$ cat src/rtl/multicycle_adder_pkg.sv
// Shared types and elaboration helpers for the multi-cycle ripple adder.
package multicycle_adder_pkg;

    typedef enum logic [1:0] {
        IDLE = 2'd0,
        RUN  = 2'd1,
        DONE = 2'd2
    } state_t;

    function automatic int calc_nstep(input int width, input int digit);
        return width / digit;
    endfunction

    function automatic bit params_legal(input int width, input int digit);
        return (digit >= 1) && (digit <= width) && ((width % digit) == 0);
    endfunction

    // A one-step adder still needs a one-bit counter to keep the datapath legal.
    function automatic int cnt_width(input int nstep);
        return (nstep > 1) ? $clog2(nstep) : 1;
    endfunction

endpackage

$ cat src/rtl/multicycle_adder_if.sv
// Producer/consumer handshake bundle for multicycle_adder.
// The sub port exists only when MULTICYCLE_ADDER_SUB_EN is defined.
interface multicycle_adder_if #(
    parameter int WIDTH = 32
);
    logic             in_valid;
    logic             in_ready;
    logic [WIDTH-1:0] a;
    logic [WIDTH-1:0] b;
    logic             c_in;
`ifdef MULTICYCLE_ADDER_SUB_EN
    logic             sub;
`endif
    logic             out_valid;
    logic             out_ready;
    logic [WIDTH-1:0] sum;
    logic             c_out;
    logic             overflow;

`ifdef MULTICYCLE_ADDER_SUB_EN
    modport master (
        output in_valid, a, b, c_in, sub, out_ready,
        input  in_ready, out_valid, sum, c_out, overflow
    );
    modport slave (
        input  in_valid, a, b, c_in, sub, out_ready,
        output in_ready, out_valid, sum, c_out, overflow
    );
`else
    modport master (
        output in_valid, a, b, c_in, out_ready,
        input  in_ready, out_valid, sum, c_out, overflow
    );
    modport slave (
        input  in_valid, a, b, c_in, out_ready,
        output in_ready, out_valid, sum, c_out, overflow
    );
`endif

endinterface

$ cat src/rtl/full_adder.sv
// One-bit full adder cell.
module full_adder (
    input  logic i_a,
    input  logic i_b,
    input  logic i_c,
    output logic o_s,
    output logic o_c
);
    assign o_s = i_a ^ i_b ^ i_c;
    assign o_c = (i_a & i_b) | (i_c & (i_a ^ i_b));
endmodule

$ cat src/rtl/multicycle_adder_slice.sv
// Combinational DIGIT-bit ripple slice built from full_adder cells.
// Also exposes the carry into its MSB so the caller can derive signed overflow.
module digit_adder_slice #(
    parameter int DIGIT = 8
) (
    input  logic [DIGIT-1:0] i_a,
    input  logic [DIGIT-1:0] i_b,
    input  logic             i_c,
    output logic [DIGIT-1:0] o_s,
    output logic             o_c,
    output logic             o_c_msb
);
    logic [DIGIT:0] w_c;

    assign w_c[0] = i_c;

    generate
        for (genvar gi = 0; gi < DIGIT; gi++) begin : g_fa
            full_adder u_fa (
                .i_a (i_a[gi]),
                .i_b (i_b[gi]),
                .i_c (w_c[gi]),
                .o_s (o_s[gi]),
                .o_c (w_c[gi+1])
            );
        end
    endgenerate

    assign o_c     = w_c[DIGIT];
    assign o_c_msb = w_c[DIGIT-1];
endmodule

$ cat src/rtl/multicycle_adder.sv
// WIDTH-bit adder that processes DIGIT bits per clock through one reused slice.
// Define MULTICYCLE_ADDER_SUB_EN to add a subtract mode (a + ~b + 1).
module multicycle_adder
    import multicycle_adder_pkg::*;
#(
    parameter int WIDTH = 32,
    parameter int DIGIT = 8
) (
    input  logic                  clk,
    input  logic                  rst_n,
    multicycle_adder_if.slave     bus
);
    localparam int NSTEP = calc_nstep(WIDTH, DIGIT);
    localparam int CNT_W = cnt_width(NSTEP);
    localparam logic [CNT_W-1:0] LAST_STEP = CNT_W'(NSTEP - 1);

    generate
        if (!params_legal(WIDTH, DIGIT)) begin : g_param_check
            $error("multicycle_adder: WIDTH must be a multiple of DIGIT with 1 <= DIGIT <= WIDTH");
        end
    endgenerate

    state_t           r_state;
    state_t           w_state_next;
    logic [WIDTH-1:0] r_a;
    logic [WIDTH-1:0] r_b;
    logic [WIDTH-1:0] r_acc;
    logic [WIDTH-1:0] r_sum;
    logic [CNT_W-1:0] r_cnt;
    logic             r_carry;
    logic             r_c_last;
    logic             r_ovf_last;
    logic             r_c_out;
    logic             r_ovf;
    logic             r_out_valid;

    logic [DIGIT-1:0] w_dig_s;
    logic             w_dig_co;
    logic             w_dig_cmsb;
    logic             w_in_ready;
    logic             w_accept;
    logic             w_last;
    logic             w_publish;
    logic             w_release;
    logic             w_sub;
    logic [WIDTH-1:0] w_b_eff;
    logic             w_c_init;

`ifdef MULTICYCLE_ADDER_SUB_EN
    assign w_sub = bus.sub;
`else
    assign w_sub = 1'b0;
`endif

    assign w_b_eff  = w_sub ? ~bus.b : bus.b;
    assign w_c_init = w_sub ? 1'b1 : bus.c_in;

    assign w_accept  = w_in_ready && bus.in_valid;
    assign w_last    = (r_cnt == LAST_STEP);
    assign w_publish = (r_state == DONE) && !r_out_valid;
    assign w_release = r_out_valid && bus.out_ready;

    digit_adder_slice #(
        .DIGIT (DIGIT)
    ) u_slice (
        .i_a     (r_a[DIGIT-1:0]),
        .i_b     (r_b[DIGIT-1:0]),
        .i_c     (r_carry),
        .o_s     (w_dig_s),
        .o_c     (w_dig_co),
        .o_c_msb (w_dig_cmsb)
    );

    always_ff @(posedge clk or negedge rst_n) begin
        if (!rst_n) begin
            r_state <= IDLE;
        end else begin
            r_state <= w_state_next;
        end
    end

    always_comb begin
        w_state_next = r_state;
        w_in_ready   = 1'b0;
        case (r_state)
            IDLE: begin
                w_in_ready = 1'b1;
                if (bus.in_valid) begin
                    w_state_next = RUN;
                end
            end
            RUN: begin
                if (w_last) begin
                    w_state_next = DONE;
                end
            end
            DONE: begin
                if (w_release) begin
                    w_state_next = IDLE;
                end
            end
            default: w_state_next = IDLE;
        endcase
    end

    // Operands shift right so the slice always sees digit 0; finished digits
    // enter the accumulator from the top and end up in place after NSTEP steps.
    always_ff @(posedge clk or negedge rst_n) begin
        if (!rst_n) begin
            r_a         <= '0;
            r_b         <= '0;
            r_acc       <= '0;
            r_cnt       <= '0;
            r_carry     <= 1'b0;
            r_c_last    <= 1'b0;
            r_ovf_last  <= 1'b0;
        end else if (w_accept) begin
            r_a     <= bus.a;
            r_b     <= w_b_eff;
            r_carry <= w_c_init;
            r_cnt   <= '0;
        end else if (r_state == RUN) begin
            r_a     <= r_a >> DIGIT;
            r_b     <= r_b >> DIGIT;
            r_acc   <= (r_acc >> DIGIT) | (WIDTH'(w_dig_s) << (WIDTH - DIGIT));
            r_carry <= w_dig_co;
            r_cnt   <= r_cnt + 1'b1;
            if (w_last) begin
                r_c_last   <= w_dig_co;
                r_ovf_last <= w_dig_co ^ w_dig_cmsb;
            end
        end
    end

    // Result registers update once per operation and hold until the next one.
    always_ff @(posedge clk or negedge rst_n) begin
        if (!rst_n) begin
            r_sum       <= '0;
            r_c_out     <= 1'b0;
            r_ovf       <= 1'b0;
            r_out_valid <= 1'b0;
        end else if (w_publish) begin
            r_sum       <= r_acc;
            r_c_out     <= r_c_last;
            r_ovf       <= r_ovf_last;
            r_out_valid <= 1'b1;
        end else if (w_release) begin
            r_out_valid <= 1'b0;
        end
    end

    assign bus.in_ready  = w_in_ready;
    assign bus.out_valid = r_out_valid;
    assign bus.sum       = r_sum;
    assign bus.c_out     = r_c_out;
    assign bus.overflow  = r_ovf;

endmodule

$ cat src/flat_wrapper.sv
// flat-port wrapper written by rule: the top's interface ports become plain ports
module multicycle_adder_flat import multicycle_adder_pkg::*;
#(
    parameter int WIDTH = 32,
    parameter int DIGIT = 8
)
  (clk, rst_n, bus_in_valid, bus_a, bus_b, bus_c_in, bus_out_ready, bus_in_ready, bus_out_valid, bus_sum, bus_c_out, bus_overflow);
  multicycle_adder_if #(.WIDTH(WIDTH)) bus_i ();
  input  logic clk;
  input  logic rst_n;
  input wire logic [$bits(bus_i.in_valid)-1:0] bus_in_valid;
  input wire logic [$bits(bus_i.a)-1:0] bus_a;
  input wire logic [$bits(bus_i.b)-1:0] bus_b;
  input wire logic [$bits(bus_i.c_in)-1:0] bus_c_in;
  input wire logic [$bits(bus_i.out_ready)-1:0] bus_out_ready;
  output wire logic [$bits(bus_i.in_ready)-1:0] bus_in_ready;
  output wire logic [$bits(bus_i.out_valid)-1:0] bus_out_valid;
  output wire logic [$bits(bus_i.sum)-1:0] bus_sum;
  output wire logic [$bits(bus_i.c_out)-1:0] bus_c_out;
  output wire logic [$bits(bus_i.overflow)-1:0] bus_overflow;
  assign bus_i.in_valid = bus_in_valid;
  assign bus_i.a = bus_a;
  assign bus_i.b = bus_b;
  assign bus_i.c_in = bus_c_in;
  assign bus_i.out_ready = bus_out_ready;
  assign bus_in_ready = bus_i.in_ready;
  assign bus_out_valid = bus_i.out_valid;
  assign bus_sum = bus_i.sum;
  assign bus_c_out = bus_i.c_out;
  assign bus_overflow = bus_i.overflow;
  multicycle_adder #(.WIDTH(WIDTH), .DIGIT(DIGIT)) u_core (.clk(clk), .rst_n(rst_n), .bus(bus_i));
endmodule
$ cat config.mk
export PLATFORM = asap7
export DESIGN_NAME = multicycle_adder_flat
export DESIGN_NICKNAME = d
export VERILOG_FILES = /design/src/rtl/multicycle_adder_pkg.sv /design/src/rtl/multicycle_adder_if.sv /design/src/rtl/full_adder.sv /design/src/rtl/multicycle_adder_slice.sv /design/src/rtl/multicycle_adder.sv /design/src/flat_wrapper.sv
export SDC_FILE = /design/constraint.sdc
export NUM_CORES = 1
export LEC_CHECK = 0
export ABC_AREA = 1
export BUFFER_PORTS_ARGS = -buffer_cell BUFx2_ASAP7_75t_R
export CORE_UTILIZATION = 32
export CORNER = TC
export CTS_CLUSTER_DIAMETER = 15
export DETAILED_ROUTE_END_ITERATION = 8
export HOLD_SLACK_MARGIN = 2.0
export PLACE_DENSITY = 0.62
export SETUP_SLACK_MARGIN = 10.0
export SYNTH_ARGS = -nofsm -noshare
export SYNTH_HDL_FRONTEND = slang
export SYNTH_SLANG_ARGS = --single-unit
export TNS_END_PERCENT = 10
$ cat constraint.sdc
# times in ps, capacitances in fF
create_clock -name clk -period 460 [get_ports clk]
set_input_delay 92 -clock clk [delete_from_list [all_inputs] [get_ports clk]]
set_output_delay 92 -clock clk [all_outputs]
set_load 2 [all_outputs]
Yosys cells after proc, flatten, opt, wreduce, memory -nomap -nowiden --
Index checks and enable logic that the tools add are counted.
Storage, ports and cells: flip-flop bits (word level) 138, bits of input ports 69, output and inout port bits 36, logic and storage cells 87
Cells by class: add/sub/neg operators 1, equal/unequal tests 6, muxes and demuxes 15, bitwise gates (word level) 43, reduce and logical (&&, ||, !) cells 10
Operators with widths (number):
- $mux 32 | 4
- $or 24x32->32 | 1
- $xor 1x1->1 | 17
- $and 1x1->1 | 16
- $mux 2 | 5
- $or 1x1->1 | 8
- $pmux 2 s3 | 1
- $reduce_and 3->1 | 2
- $mux 1 | 5
- $eq 2x2->1 const B | 2
- $ne 2x1->1 const B | 2
- $reduce_bool 2->1 | 2
- $logic_and 1x1->1 | 3
- $add 2x1->2 const B | 1
- $eq 2x1->1 const B | 1
- $logic_not 2->1 | 1
- $ne 2x2->1 const B | 1
- $reduce_and 2->1 | 1
- $logic_not 1->1 | 1
- $not 1->1 | 1

Depth between registers and ports, before layout --
Gate-level depths: netlist (run 1).
depth after elaboration 19, depth in mapped cells 19

Hierarchy --
A second synthesis (run 1) with hierarchy kept.
Second synthesis, totals: cells, all modules 775, area total of the unflattened synthesis 110.546 sq um
By module, submodules not included:
- multicycle_adder | times used 1, cells each 751, area an instance 107.746 sq um
- full_adder | times used 8, cells each 3, area an instance 0.350 sq um

Worst setup path before layout (run 1) --
Ideal clock, no wire load.
path kind register -> register, start point register u_core.r_a[0], end point register u_core.r_ovf_last, library setup time 27.3 ps, arrival 468.0 ps, setup slack -35.3 ps, cell stages (with the launch flop) 19, buffers on the path 0, period minus slack after synthesis 495.3 ps, cell sequence DFFASRHQNx1 INVx1 FAx1 INVx1 FAx1 INVx1 FAx1 INVx1 FAx1 INVx1 FAx1 INVx1 FAx1 INVx1 FAx1 INVx1 FAx1 XNOR2x2 OAI21x1
Between the ends: word-level cells in the longest chain between the ends 18, elaborated cells on any way between the ends 19, those cells by class bitwise: 19
RTL lines:
- from (decl) | RTL line multicycle_adder.sv:25 | logic [WIDTH-1:0] r_a;
- from (signal assigned) | RTL line multicycle_adder.sv:118 | r_a <= bus.a;
- from (signal assigned) | RTL line multicycle_adder.sv:123 | r_a <= r_a >> DIGIT;
- $xor 1x1->1 | RTL line full_adder.sv:10 | assign o_c = (i_a & i_b) | (i_c & (i_a ^ i_b));
- $and 1x1->1 | RTL line full_adder.sv:10
- $or 1x1->1 * | RTL line full_adder.sv:10
- $and 1x1->1 * | RTL line full_adder.sv:10
- $or 1x1->1 * | RTL line full_adder.sv:10
- $and 1x1->1 * | RTL line full_adder.sv:10
- $or 1x1->1 * | RTL line full_adder.sv:10
- $and 1x1->1 * | RTL line full_adder.sv:10
- [2 not listed]
- $or 1x1->1 * | RTL line full_adder.sv:10
- $and 1x1->1 * | RTL line full_adder.sv:10
- $or 1x1->1 * | RTL line full_adder.sv:10
- $and 1x1->1 * | RTL line full_adder.sv:10
- $or 1x1->1 * | RTL line full_adder.sv:10
- $and 1x1->1 | RTL line full_adder.sv:10
- $or 1x1->1 | RTL line full_adder.sv:10
- $xor 1x1->1 * | RTL line multicycle_adder.sv:130 | r_ovf_last <= w_dig_co ^ w_dig_cmsb;
- to (signal assigned) | RTL line multicycle_adder.sv:130
- to (decl) | RTL line multicycle_adder.sv:32 | logic r_ovf_last;
Mark *: on every way between the ends. The rest lies on a longest branch, timed or not. A chain may end at the register's enable or synchronous reset.

Worst setup path after layout (run 1) --
start point register u_core.r_a[0], end point register u_core.r_carry
Between the ends: word-level cells in the longest chain between the ends 19, elaborated cells on any way between the ends 20, those cells by class mux: 2; bitwise: 18
RTL lines:
- $xor 1x1->1 | RTL line full_adder.sv:10
- $and 1x1->1 | RTL line full_adder.sv:10
- $or 1x1->1 * | RTL line full_adder.sv:10
- $and 1x1->1 * | RTL line full_adder.sv:10
- $or 1x1->1 * | RTL line full_adder.sv:10
- $and 1x1->1 * | RTL line full_adder.sv:10
- $or 1x1->1 * | RTL line full_adder.sv:10
- $and 1x1->1 * | RTL line full_adder.sv:10
- [3 not listed]
- $and 1x1->1 * | RTL line full_adder.sv:10
- $or 1x1->1 * | RTL line full_adder.sv:10
- $and 1x1->1 * | RTL line full_adder.sv:10
- $or 1x1->1 * | RTL line full_adder.sv:10
- $and 1x1->1 * | RTL line full_adder.sv:10
- $or 1x1->1 * | RTL line full_adder.sv:10
- $mux 1 * | RTL line multicycle_adder.sv:122 | end else if (r_state == RUN) begin
- $mux 1 * | RTL line multicycle_adder.sv:117 | end else if (w_accept) begin
- to (signal assigned) | RTL line multicycle_adder.sv:120 | r_carry <= w_c_init;
- to (signal assigned) | RTL line multicycle_adder.sv:126 | r_carry <= w_dig_co;
- to (decl) | RTL line multicycle_adder.sv:30 | logic r_carry;
Mark *: on every way between the ends. The rest lies on a longest branch, timed or not. The select of a mux whose other input is x is not followed.

==> metrics.log, run 1 <==
INFO  metric core_region_area = 328 µm²
INFO  metric detail_route.first_pass.iterations = 4
INFO  metric pwr_per_cell_area = 13900 nW/µm²
INFO  metric vias_per_cell = 5.80
INFO  metric synth-seq-area-share = 49.5%
INFO  metric maxCapViolCount = 0
INFO  metric synth_area = 106 µm²
INFO  metric rsz0062_at_grt = yes
INFO  metric critPathArrivalTime = 552 ps
INFO  metric area_post_placement = 121 µm²
INFO  metric setup.worst_path.start_class = flip-flop
INFO  metric min_period_over_period = 103%
INFO  metric end_kind = flip-flop
INFO  metric yosysTopAreaCell = DFFASRHQNx1_ASAP7_75t_R
INFO  metric final-seq-area = 52.3 µm²
INFO  metric post_cts_clock_slew_at_the_launch_and_capture_registers_of_the_worst_setup_and_hold_paths = 17 ps
INFO  metric worst_skew_pair.late_latency = 84 ps
INFO  metric wire_length_of_the_first_global_routing_pass = 3200 µm
INFO  metric violations = negative setup slack
INFO  metric die-width = 20.2 µm
INFO  metric crit_path_top_delay_cell = DFFASRHQNx1_ASAP7_75t_R
INFO  metric cpPeakStageDelay = 58 ps
INFO  metric detailedPlace.worstSlack = -14.7 ps
INFO  metric overall_routing_resource_usage = 6.10%
INFO  metric synth_top_area_share = 49.5%
INFO  metric ioPinCount = 105
INFO  metric timing.max_slew.rel_slack = 15.8%
INFO  metric final_nets = 1050
INFO  metric place_congestion = 0.519
INFO  metric cts-buffers-inserted = 17
INFO  metric footprint_of_the_multi_input_gates = 43.2 µm²
INFO  metric hold_class = in -> async
INFO  metric worstReg2RegEnd = u_core.r_carry
INFO  metric finalHoldViolCount = 0
INFO  metric ys_types = 22
INFO  metric fmax = 2110 MHz
INFO  metric post_synth_main_area_contributors = DFFASRHQNx1_ASAP7_75t_R (49%), NAND2x1_ASAP7_75t_R (14%), NOR3x1_ASAP7_75t_R (7.4%), INVx1_ASAP7_75t_R (6.0%), AO21x1_ASAP7_75t_R (5.6%)
INFO  metric numClockSinks = 138
INFO  metric path_buf_inv = 9
INFO  metric drt_iter0_drc = 189
INFO  metric result_of_the_run = complete, but fails checks
INFO  metric period_minus_slack = 474 ps
INFO  metric proportion_of_synthesized_flip_flops_having_asynchronous_set_or_reset = 100%
INFO  metric clock_skew_after_layout = 5.81 ps
INFO  metric n_antenna_cell = 0
INFO  metric drive_above_1_share = 16.4%
INFO  metric io_buffer_count = 104
INFO  metric synth_top_flop_cell = DFFASRHQNx1_ASAP7_75t_R
INFO  metric setup-tns-final = -42.8 ps
INFO  metric total_routed_wirelength = 1960 µm
INFO  metric finalInstanceArea = 127 µm²
INFO  metric leakagePower = 75.6 nW
INFO  metric cp.required = 538 ps
INFO  metric ctsLongestPathBuffers = 2
INFO  metric ys_warn_count = 1
INFO  metric fp.dieArea = 407 µm²
INFO  metric detail_route.drc_violations = 0
INFO  metric avgSynthCellArea = 0.143 µm²
INFO  metric critical_path_class = reg -> reg
INFO  metric dr_total_vias = 6494
INFO  metric floorplan.die.height = 20.2 µm
INFO  metric setup_ws = -13.9 ps
INFO  metric slew_viol_final = 0
INFO  metric clockRootBuffer = BUFx4_ASAP7_75t_R
INFO  metric number_of_global_route_vias_before_repair = 6417
INFO  metric drt.antenna.violating_nets = 0
INFO  metric synthesis.instances = 741
INFO  metric critical-path-top-delay-family = adder cells
INFO  metric finalHoldWorstSlack = 21.7 ps
INFO  metric layout.filler_cells = 1574
INFO  metric tightestPinTransition = 269 ps
INFO  metric syn2layout_area_growth = 19.7%
INFO  metric register_bit_total_from_synthesis = 138
INFO  metric peakVddDrop = 4.36 mV
INFO  metric rr_startpoint = u_core.r_a[0]
INFO  metric setup_violating_endpoint_count_in_the_final_report = 4
INFO  metric critical_path_peak_fanout = 2
INFO  metric rr_worst_depth = 20
INFO  metric num_rows = 67
INFO  metric grt_max_degree = 94
INFO  metric worst_path_most_repeated_cell = FAx1_ASAP7_75t_R
INFO  metric reg2reg_setup_slack = -14 ps
INFO  metric clock_tree.htree_level_count = 4
INFO  metric path_depth = 20
INFO  metric globalRoute.totalOverflow = 0
INFO  metric floorplan.initialDensity = 32.2%
INFO  metric crit_path_cell_trace = INVx2 -> FAx1 -> INVx1 -> FAx1 -> INVx1 -> FAx1 -> INVx1 -> FAx1 -> INVx1 -> FAx1 -> INVx1 -> FAx1 -> INVx1 -> FAx1 -> INVx1 -> FAx1 -> BUFx3 -> NOR3x1 -> AOI21x1 -> NAND2x1
INFO  metric dpl.hpwl = 1330 µm
INFO  metric wl_per_cell = 1.75 µm
INFO  metric cts_tree = done
## state kept, by name, indices dropped and copies added (netlist names), 2 cells and up
register	count
u_core.bus.sum	32
u_core.r_a	32
u_core.r_acc	32
u_core.r_b	32
u_core.r_cnt	2
u_core.r_state	2
## cell type report
class	count	share of cell area, %
Sequential cell	138	41.3
Multi-Input combinational cell	411	34.1
Timing Repair Buffer	119	7.37
Inverter	148	5.22
Tie cell	138	4.77
Clock buffer	21	3.16
Tap cell	134	3.09
Clock inverter	11	0.990
## kinds of logic after synthesis
| group | share of synthesized area, % |
|---|---|
| compound gates | 13.9 |
| xor+xnor | 0.152 |
| other cells | 0.0414 |
| flops | 49.5 |
| simple gates | 25.3 |
| fa+ha+maj | 1.54 |
| buf+inv | 9.68 |
## Yosys cell counts (2+ instances only)
cell and n:
FAx1_ASAP7_75t_R 8, AO21x1_ASAP7_75t_R 68, BUFx4f_ASAP7_75t_R 7, INVx2_ASAP7_75t_R 2, NOR3x1_ASAP7_75t_R 49, BUFx3_ASAP7_75t_R 6, NAND2x1_ASAP7_75t_R 174, INVx3_ASAP7_75t_R 2
OAI22x1_ASAP7_75t_R 16, BUFx2_ASAP7_75t_R 28, AOI21x1_ASAP7_75t_R 49, DFFASRHQNx1_ASAP7_75t_R 138, BUFx6f_ASAP7_75t_R 2, NOR2x1_ASAP7_75t_R 36, AND3x1_ASAP7_75t_R 2, OA21x2_ASAP7_75t_R 2
OAI21x1_ASAP7_75t_R 4, INVx1_ASAP7_75t_R 144
## worst reg2reg max path: stages, from the launching register on
cell and delay [ps]:
DFFASRHQNx1_ASAP7_75t_R 58, INVx2_ASAP7_75t_R 13, FAx1_ASAP7_75t_R 24, INVx1_ASAP7_75t_R 18, FAx1_ASAP7_75t_R 23, INVx1_ASAP7_75t_R 17
FAx1_ASAP7_75t_R 24, INVx1_ASAP7_75t_R 18, FAx1_ASAP7_75t_R 23, INVx1_ASAP7_75t_R 17, FAx1_ASAP7_75t_R 22, INVx1_ASAP7_75t_R 17
FAx1_ASAP7_75t_R 22, INVx1_ASAP7_75t_R 17, FAx1_ASAP7_75t_R 29, INVx1_ASAP7_75t_R 19, FAx1_ASAP7_75t_R 32, BUFx3_ASAP7_75t_R 29
NOR3x1_ASAP7_75t_R 17, AOI21x1_ASAP7_75t_R 20, NAND2x1_ASAP7_75t_R 10
## how the worst max path moves through the flow
stage	startpoint	to	slack, ps
2_1_floorplan	u_core.r_a[0]	u_core.r_ovf_last	-11
3_3_place_gp	u_core.r_a[0]	u_core.r_carry	-13
3_5_place_dp	u_core.r_a[0]	u_core.r_acc[31]	-15
4_1_cts	u_core.r_a[0]	u_core.r_acc[31]	-17
5_1_grt	u_core.r_a[0]	u_core.r_acc[31]	-42
6_report	u_core.r_a[0]	u_core.r_carry	-14
## metrics by stage
step / total power [mW] / util, % / cells
final: 1.77 / 38.6 / 1120
after global placement: 1.43 / 37.0 / 1088
after CTS: 1.78 / 38.6 / 1120
after global routing: 1.84 / 38.6 / 1120
after floorplan: 1.32 / - / 878
after detailed placement: 1.43 / 37.0 / 1088
## report_power, final
part           switching, mW  internal, mW  leakage, nW
clock network          0.154         0.190         7.15
logic                  0.491         0.301         46.2
registers             0.0996         0.529         22.3
## cells in the final DEF (no fill, tap or decap), types with 2 or more instances in the layout
cell / instances
INVx2_ASAP7_75t_R: 5
BUFx3_ASAP7_75t_R: 9
OAI22x1_ASAP7_75t_R: 16
OA21x2_ASAP7_75t_R: 2
AO21x1_ASAP7_75t_R: 68
INVx5_ASAP7_75t_R: 5
BUFx6f_ASAP7_75t_R: 5
AND3x1_ASAP7_75t_R: 2
NOR2x1_ASAP7_75t_R: 36
INVx3_ASAP7_75t_R: 5
OAI21x1_ASAP7_75t_R: 4
TIEHIx1_ASAP7_75t_R: 138
FAx1_ASAP7_75t_R: 8
NAND2x1_ASAP7_75t_R: 174
BUFx10_ASAP7_75t_R: 18
BUFx2_ASAP7_75t_R: 104
AOI21x1_ASAP7_75t_R: 49
NOR3x1_ASAP7_75t_R: 49
DFFASRHQNx1_ASAP7_75t_R: 138
BUFx8_ASAP7_75t_R: 2
INVx1_ASAP7_75t_R: 141
BUFx4_ASAP7_75t_R: 2
## routing by layer
layer / up-vias / part of all wire [%] / wire length [µm] / global-route usage (%)
M1: 2559 / - / - / -
M2: 3600 / 39 / 755 / 13.4
M3: 283 / 49 / 965 / 12.2
M4: 52 / 9.7 / 189 / 2.75
M5: 0 / 2.4 / 46 / 1.50
M6: 0 / 0 / 0 / 0
M7: - / 0 / 0 / 0
## timing repair
item,CTS,global route
setup buffers,0,0
pin swaps,0,1
endpoints found under the setup margin,4,4
hold buffers,0,0
gates resized for setup,0,1
(Power assumes the default switching activity.)
==> run 2: changes to the inputs <==
--- a/config.mk
+++ b/config.mk
@@ -5,7 +5,6 @@
 export SDC_FILE = /design/constraint.sdc
 export NUM_CORES = 1
 export LEC_CHECK = 0
-export ABC_AREA = 1
 export BUFFER_PORTS_ARGS = -buffer_cell BUFx2_ASAP7_75t_R
 export CORE_UTILIZATION = 32
 export CORNER = TC
==> metrics.log, run 2 <==
INFO  metric wl_per_cell = 2.00 µm (+14%)
INFO  metric register_bit_total_from_synthesis = 138 (unchanged)
INFO  metric drt_iter0_drc = 202 (+6.9%)
INFO  metric maxCapViolCount = 0 (unchanged)
INFO  metric critical_path_peak_fanout = 2 (unchanged)
INFO  metric critical_path_class = reg -> reg
INFO  metric placed_cells = 925 (-15%)
INFO  metric synth_simple_gate_area_share = 12.0% (-13 points)
INFO  metric finalHoldViolCount = 0 (unchanged)
INFO  metric io_buffer_count = 104 (unchanged)
INFO  metric drive_above_1_share = 19.5% (+3.1 points)
INFO  metric fp.dieArea = 373 µm² (-8.4%)
INFO  metric detail_route.drc_violations = 0 (unchanged)
INFO  metric slew_viol_final = 0 (unchanged)
INFO  metric drt.antenna.violating_nets = 0 (unchanged)
INFO  metric number_of_global_route_vias_before_repair = 5820 (-9.3%)
INFO  metric total_routed_wirelength = 1910 µm (-2.2%)
INFO  metric setup.worst_path.start_class = flip-flop
INFO  metric ys_types = 27 (+23%)
INFO  metric layout_common_cells = DFFASRHQNx1_ASAP7_75t_R (138), TIEHIx1_ASAP7_75t_R (138), INVx1_ASAP7_75t_R (107)
INFO  metric yosysTopAreaCell = DFFASRHQNx1_ASAP7_75t_R
INFO  metric die-width = 19.3 µm (-4.3%)
INFO  metric leakagePower = 70.0 nW (-7.5%)
INFO  metric route.m3.wl = 881 µm (-8.7%)
INFO  metric fmax = 2070 MHz (-1.9%)
INFO  metric violations = negative setup slack
INFO  metric end_kind = flip-flop
INFO  metric layout.core_utilization = 39.3% (+0.73 points)
INFO  metric setup_ws = -23.0 ps (-9.13 ps)
INFO  metric synth_top_area_share = 54.5% (+5.0 points)
INFO  metric route.layer.m2.wl = 752 µm (-0.40%)
INFO  metric footprint_of_the_multi_input_gates = 33.6 µm² (-22%)
INFO  metric peakVddDrop = 4.91 mV (+12%)
INFO  metric num_rows = 63 (-6.0%)
INFO  metric core_region_area = 294 µm² (-10%)
INFO  metric vias_per_cell = 6.73 (+16%)
INFO  metric floorplan.initialDensity = 32.7% (+0.43 points)
INFO  metric ctsLongestPathBuffers = 2 (unchanged)
INFO  metric cts_setup_buffers = 0 (unchanged)
INFO  metric post_synth_most_frequent_cells = DFFASRHQNx1_ASAP7_75t_R (138), INVx1_ASAP7_75t_R (110), AND3x1_ASAP7_75t_R (83)
INFO  metric detail_route.first_pass.iterations = 4 (unchanged)
INFO  metric combinational_family_with_the_most_area_after_synthesis = compound AO/OA/AOI/OAI gates
INFO  metric post_cts_clock_slew_at_the_launch_and_capture_registers_of_the_worst_setup_and_hold_paths = 16 ps (about the same)
INFO  metric report.power.total = 1.80 mW (+2.1%)
INFO  metric cp.required = 523 ps (-15 ps)
INFO  metric wire_length_of_the_first_global_routing_pass = 3060 µm (-4.3%)
INFO  metric cts-buffers-inserted = 17 (unchanged)
INFO  metric synthesis.instances = 596 (-20%)
INFO  metric synthAdderAreaFrac = 1.70% (+0.16 points)
INFO  metric numClockSinks = 138 (unchanged)
INFO  metric tightestPinTransition = 180 ps (-88.9 ps)
INFO  metric pwr_per_cell_area = 15600 nW/µm² (+12%)
INFO  metric n_antenna_cell = 0 (unchanged)
INFO  metric rsz0062_at_grt = yes
INFO  metric clock_tree.htree_level_count = 4 (unchanged)
INFO  metric place_congestion = 0.540 (+3.9%)
INFO  metric timing.max_slew.rel_slack = 43.6% (+28 points)
INFO  metric highest-signal-layer = M5
INFO  metric clockRootBuffer = BUFx4_ASAP7_75t_R
INFO  metric period_minus_slack = 483 ps (+9.13 ps)
INFO  metric worst_skew_pair.late_latency = 85 ps (about the same)
INFO  metric globalRoute.totalOverflow = 0 (unchanged)
INFO  metric proportion_of_synthesized_flip_flops_having_asynchronous_set_or_reset = 100% (unchanged)
INFO  metric clock_skew_after_layout = 7.01 ps (+1.20 ps)
INFO  metric setup_violating_endpoint_count_in_the_final_report = 3 (-1)
INFO  metric ioPinCount = 105 (unchanged)
INFO  metric avgSynthCellArea = 0.161 µm² (+13%)
INFO  metric ys_warn_count = 1 (unchanged)
INFO  metric floorplan.die.height = 19.3 µm (-4.3%)
INFO  metric min_period_over_period = 105% (+2.0 points)
INFO  metric synth_area = 96.0 µm² (-9.2%)
INFO  metric syn2layout_area_growth = 20.4%
INFO  metric m4RoutedLength = 234 µm (+24%)
INFO  metric synthXorXnorAreaFrac = 0.167% (+0.015 points)
INFO  metric post_synth_main_area_contributors = DFFASRHQNx1_ASAP7_75t_R (55%), AOI21x1_ASAP7_75t_R (8.3%), AND3x1_ASAP7_75t_R (7.6%), AO221x1_ASAP7_75t_R (7.4%), INVx1_ASAP7_75t_R (5.0%)
INFO  metric grt_max_degree = 66 (-30%)
INFO  metric result_of_the_run = complete, but fails checks
INFO  metric cts_tree = done
INFO  metric dpl.hpwl = 1310 µm (-0.94%)
INFO  metric hold_class = in -> reg
INFO  metric final-seq-area = 52.3 µm² (unchanged)
INFO  metric detailedPlace.worstSlack = -27.2 ps (-12.5 ps)
INFO  metric dr_total_vias = 6442 (-0.80%)
INFO  metric critPathArrivalTime = 546 ps (-6 ps)
INFO  metric synth-seq-area-share = 54.5% (+5.0 points)
INFO  metric synth_most_common_cell = DFFASRHQNx1_ASAP7_75t_R
INFO  metric hold_buffers = 0 (unchanged)
INFO  metric synth_top_flop_cell = DFFASRHQNx1_ASAP7_75t_R
INFO  metric synth-compound-area-share = 21.1% (+7.3 points)
INFO  metric layout.filler_cells = 1462 (-7.1%)
INFO  metric final_nets = 895 (-15%)
INFO  metric overall_routing_resource_usage = 6.52% (+0.42 points)
INFO  metric post_layout_nonfiller_instances = 957 (-15%)
## run 2: cell types whose count changed in the layout (fill, tap and decap cells not counted), sizes merged, moves of 16 or more
cell / before / now
AO221: 0 / 49
AO21: 68 / 19
NOR3: 49 / 0
AND3: 2 / 83
AOI211: 0 / 17
AOI21: 49 / 68
AND4: 0 / 36
NOR2: 36 / 1
NAND2: 175 / 1
OAI22: 16 / 0
INV: 158 / 121
## run 2: kinds of logic after synthesis
group,count (synthesis)
simple gates,125
buf+inv,166
fa+ha+maj,8
other cells,1
xor+xnor,1
flops,138
compound gates,157
## run 2: worst paths after layout
path                                        end  depth (start not counted)       startpoint  slack (ps)
max in group asynchronous         u_core.r_a[9]                          2            rst_n         303
min reg2reg                     u_core.r_acc[7]                          1  u_core.r_acc[7]          57
max                           u_core.r_ovf_last                         19   u_core.r_carry         -23
min in group asynchronous     u_core.bus.sum[2]                          1            rst_n          29
max reg2reg                   u_core.r_ovf_last                         19   u_core.r_carry         -23
min                        u_core.bus.out_valid                          2    bus_out_ready          24
## run 2: routing by layer
metal | global-route usage (%) | up-vias
M3 | 11.8 | 395
M6 | 0 | 0
M4 | 2.84 | 36
M7 | 0 | -
M5 | 1.60 | 0
M1 | - | 2354
M2 | 16.0 | 3657
## run 2: worst max-delay path: stages (launching register included)
cell and delay [ps]:
DFFASRHQNx1_ASAP7_75t_R 55, INVx1_ASAP7_75t_R 16, FAx1_ASAP7_75t_R 23, INVx1_ASAP7_75t_R 17, FAx1_ASAP7_75t_R 22, INVx1_ASAP7_75t_R 17
FAx1_ASAP7_75t_R 22, INVx1_ASAP7_75t_R 17, FAx1_ASAP7_75t_R 22, INVx1_ASAP7_75t_R 17, FAx1_ASAP7_75t_R 22, INVx1_ASAP7_75t_R 17
FAx1_ASAP7_75t_R 22, INVx1_ASAP7_75t_R 17, FAx1_ASAP7_75t_R 28, INVx1_ASAP7_75t_R 19, FAx1_ASAP7_75t_R 31, XNOR2x2_ASAP7_75t_R 41
AND4x1_ASAP7_75t_R 19, AOI21x1_ASAP7_75t_R 12
## run 2: cell type report
type	count	area share (%)
Multi-Input combinational cell	291	29.1
Clock inverter	9	0.959
Tie cell	138	5.23
Sequential cell	138	45.3
Inverter	113	4.46
Clock buffer	23	3.93
Tap cell	126	3.18
Timing Repair Buffer	119	7.88
## run 2: through the flow
stage	hold WS, ps	setup TNS (ps)	area, µm²
2_1_floorplan	55.2	-17.7	102
3_3_place_gp	57.0	-30.9	110
3_5_place_dp	57.7	-50.1	110
4_1_cts	21.5	-65.3	116
5_1_grt	19.3	-167	116
6_report	24.0	-39.2	116
## run 2: report_power, final
group          internal (mW)  leakage, nW  switching (mW)  total (mW)
Combinational          0.304         37.8           0.440       0.744
Sequential             0.584         24.3           0.109       0.693
Clock                  0.214         7.85           0.152       0.366
Total                   1.10         70.0           0.702        1.80
## run 2: repair_timing
action                                  4_1_cts  5_1_grt
pin swaps                                     0        0
endpoints found under the setup margin        4        4
cloned                                        0        0
gates resized for setup                       2        0
hold endpoints to repair                      0        0
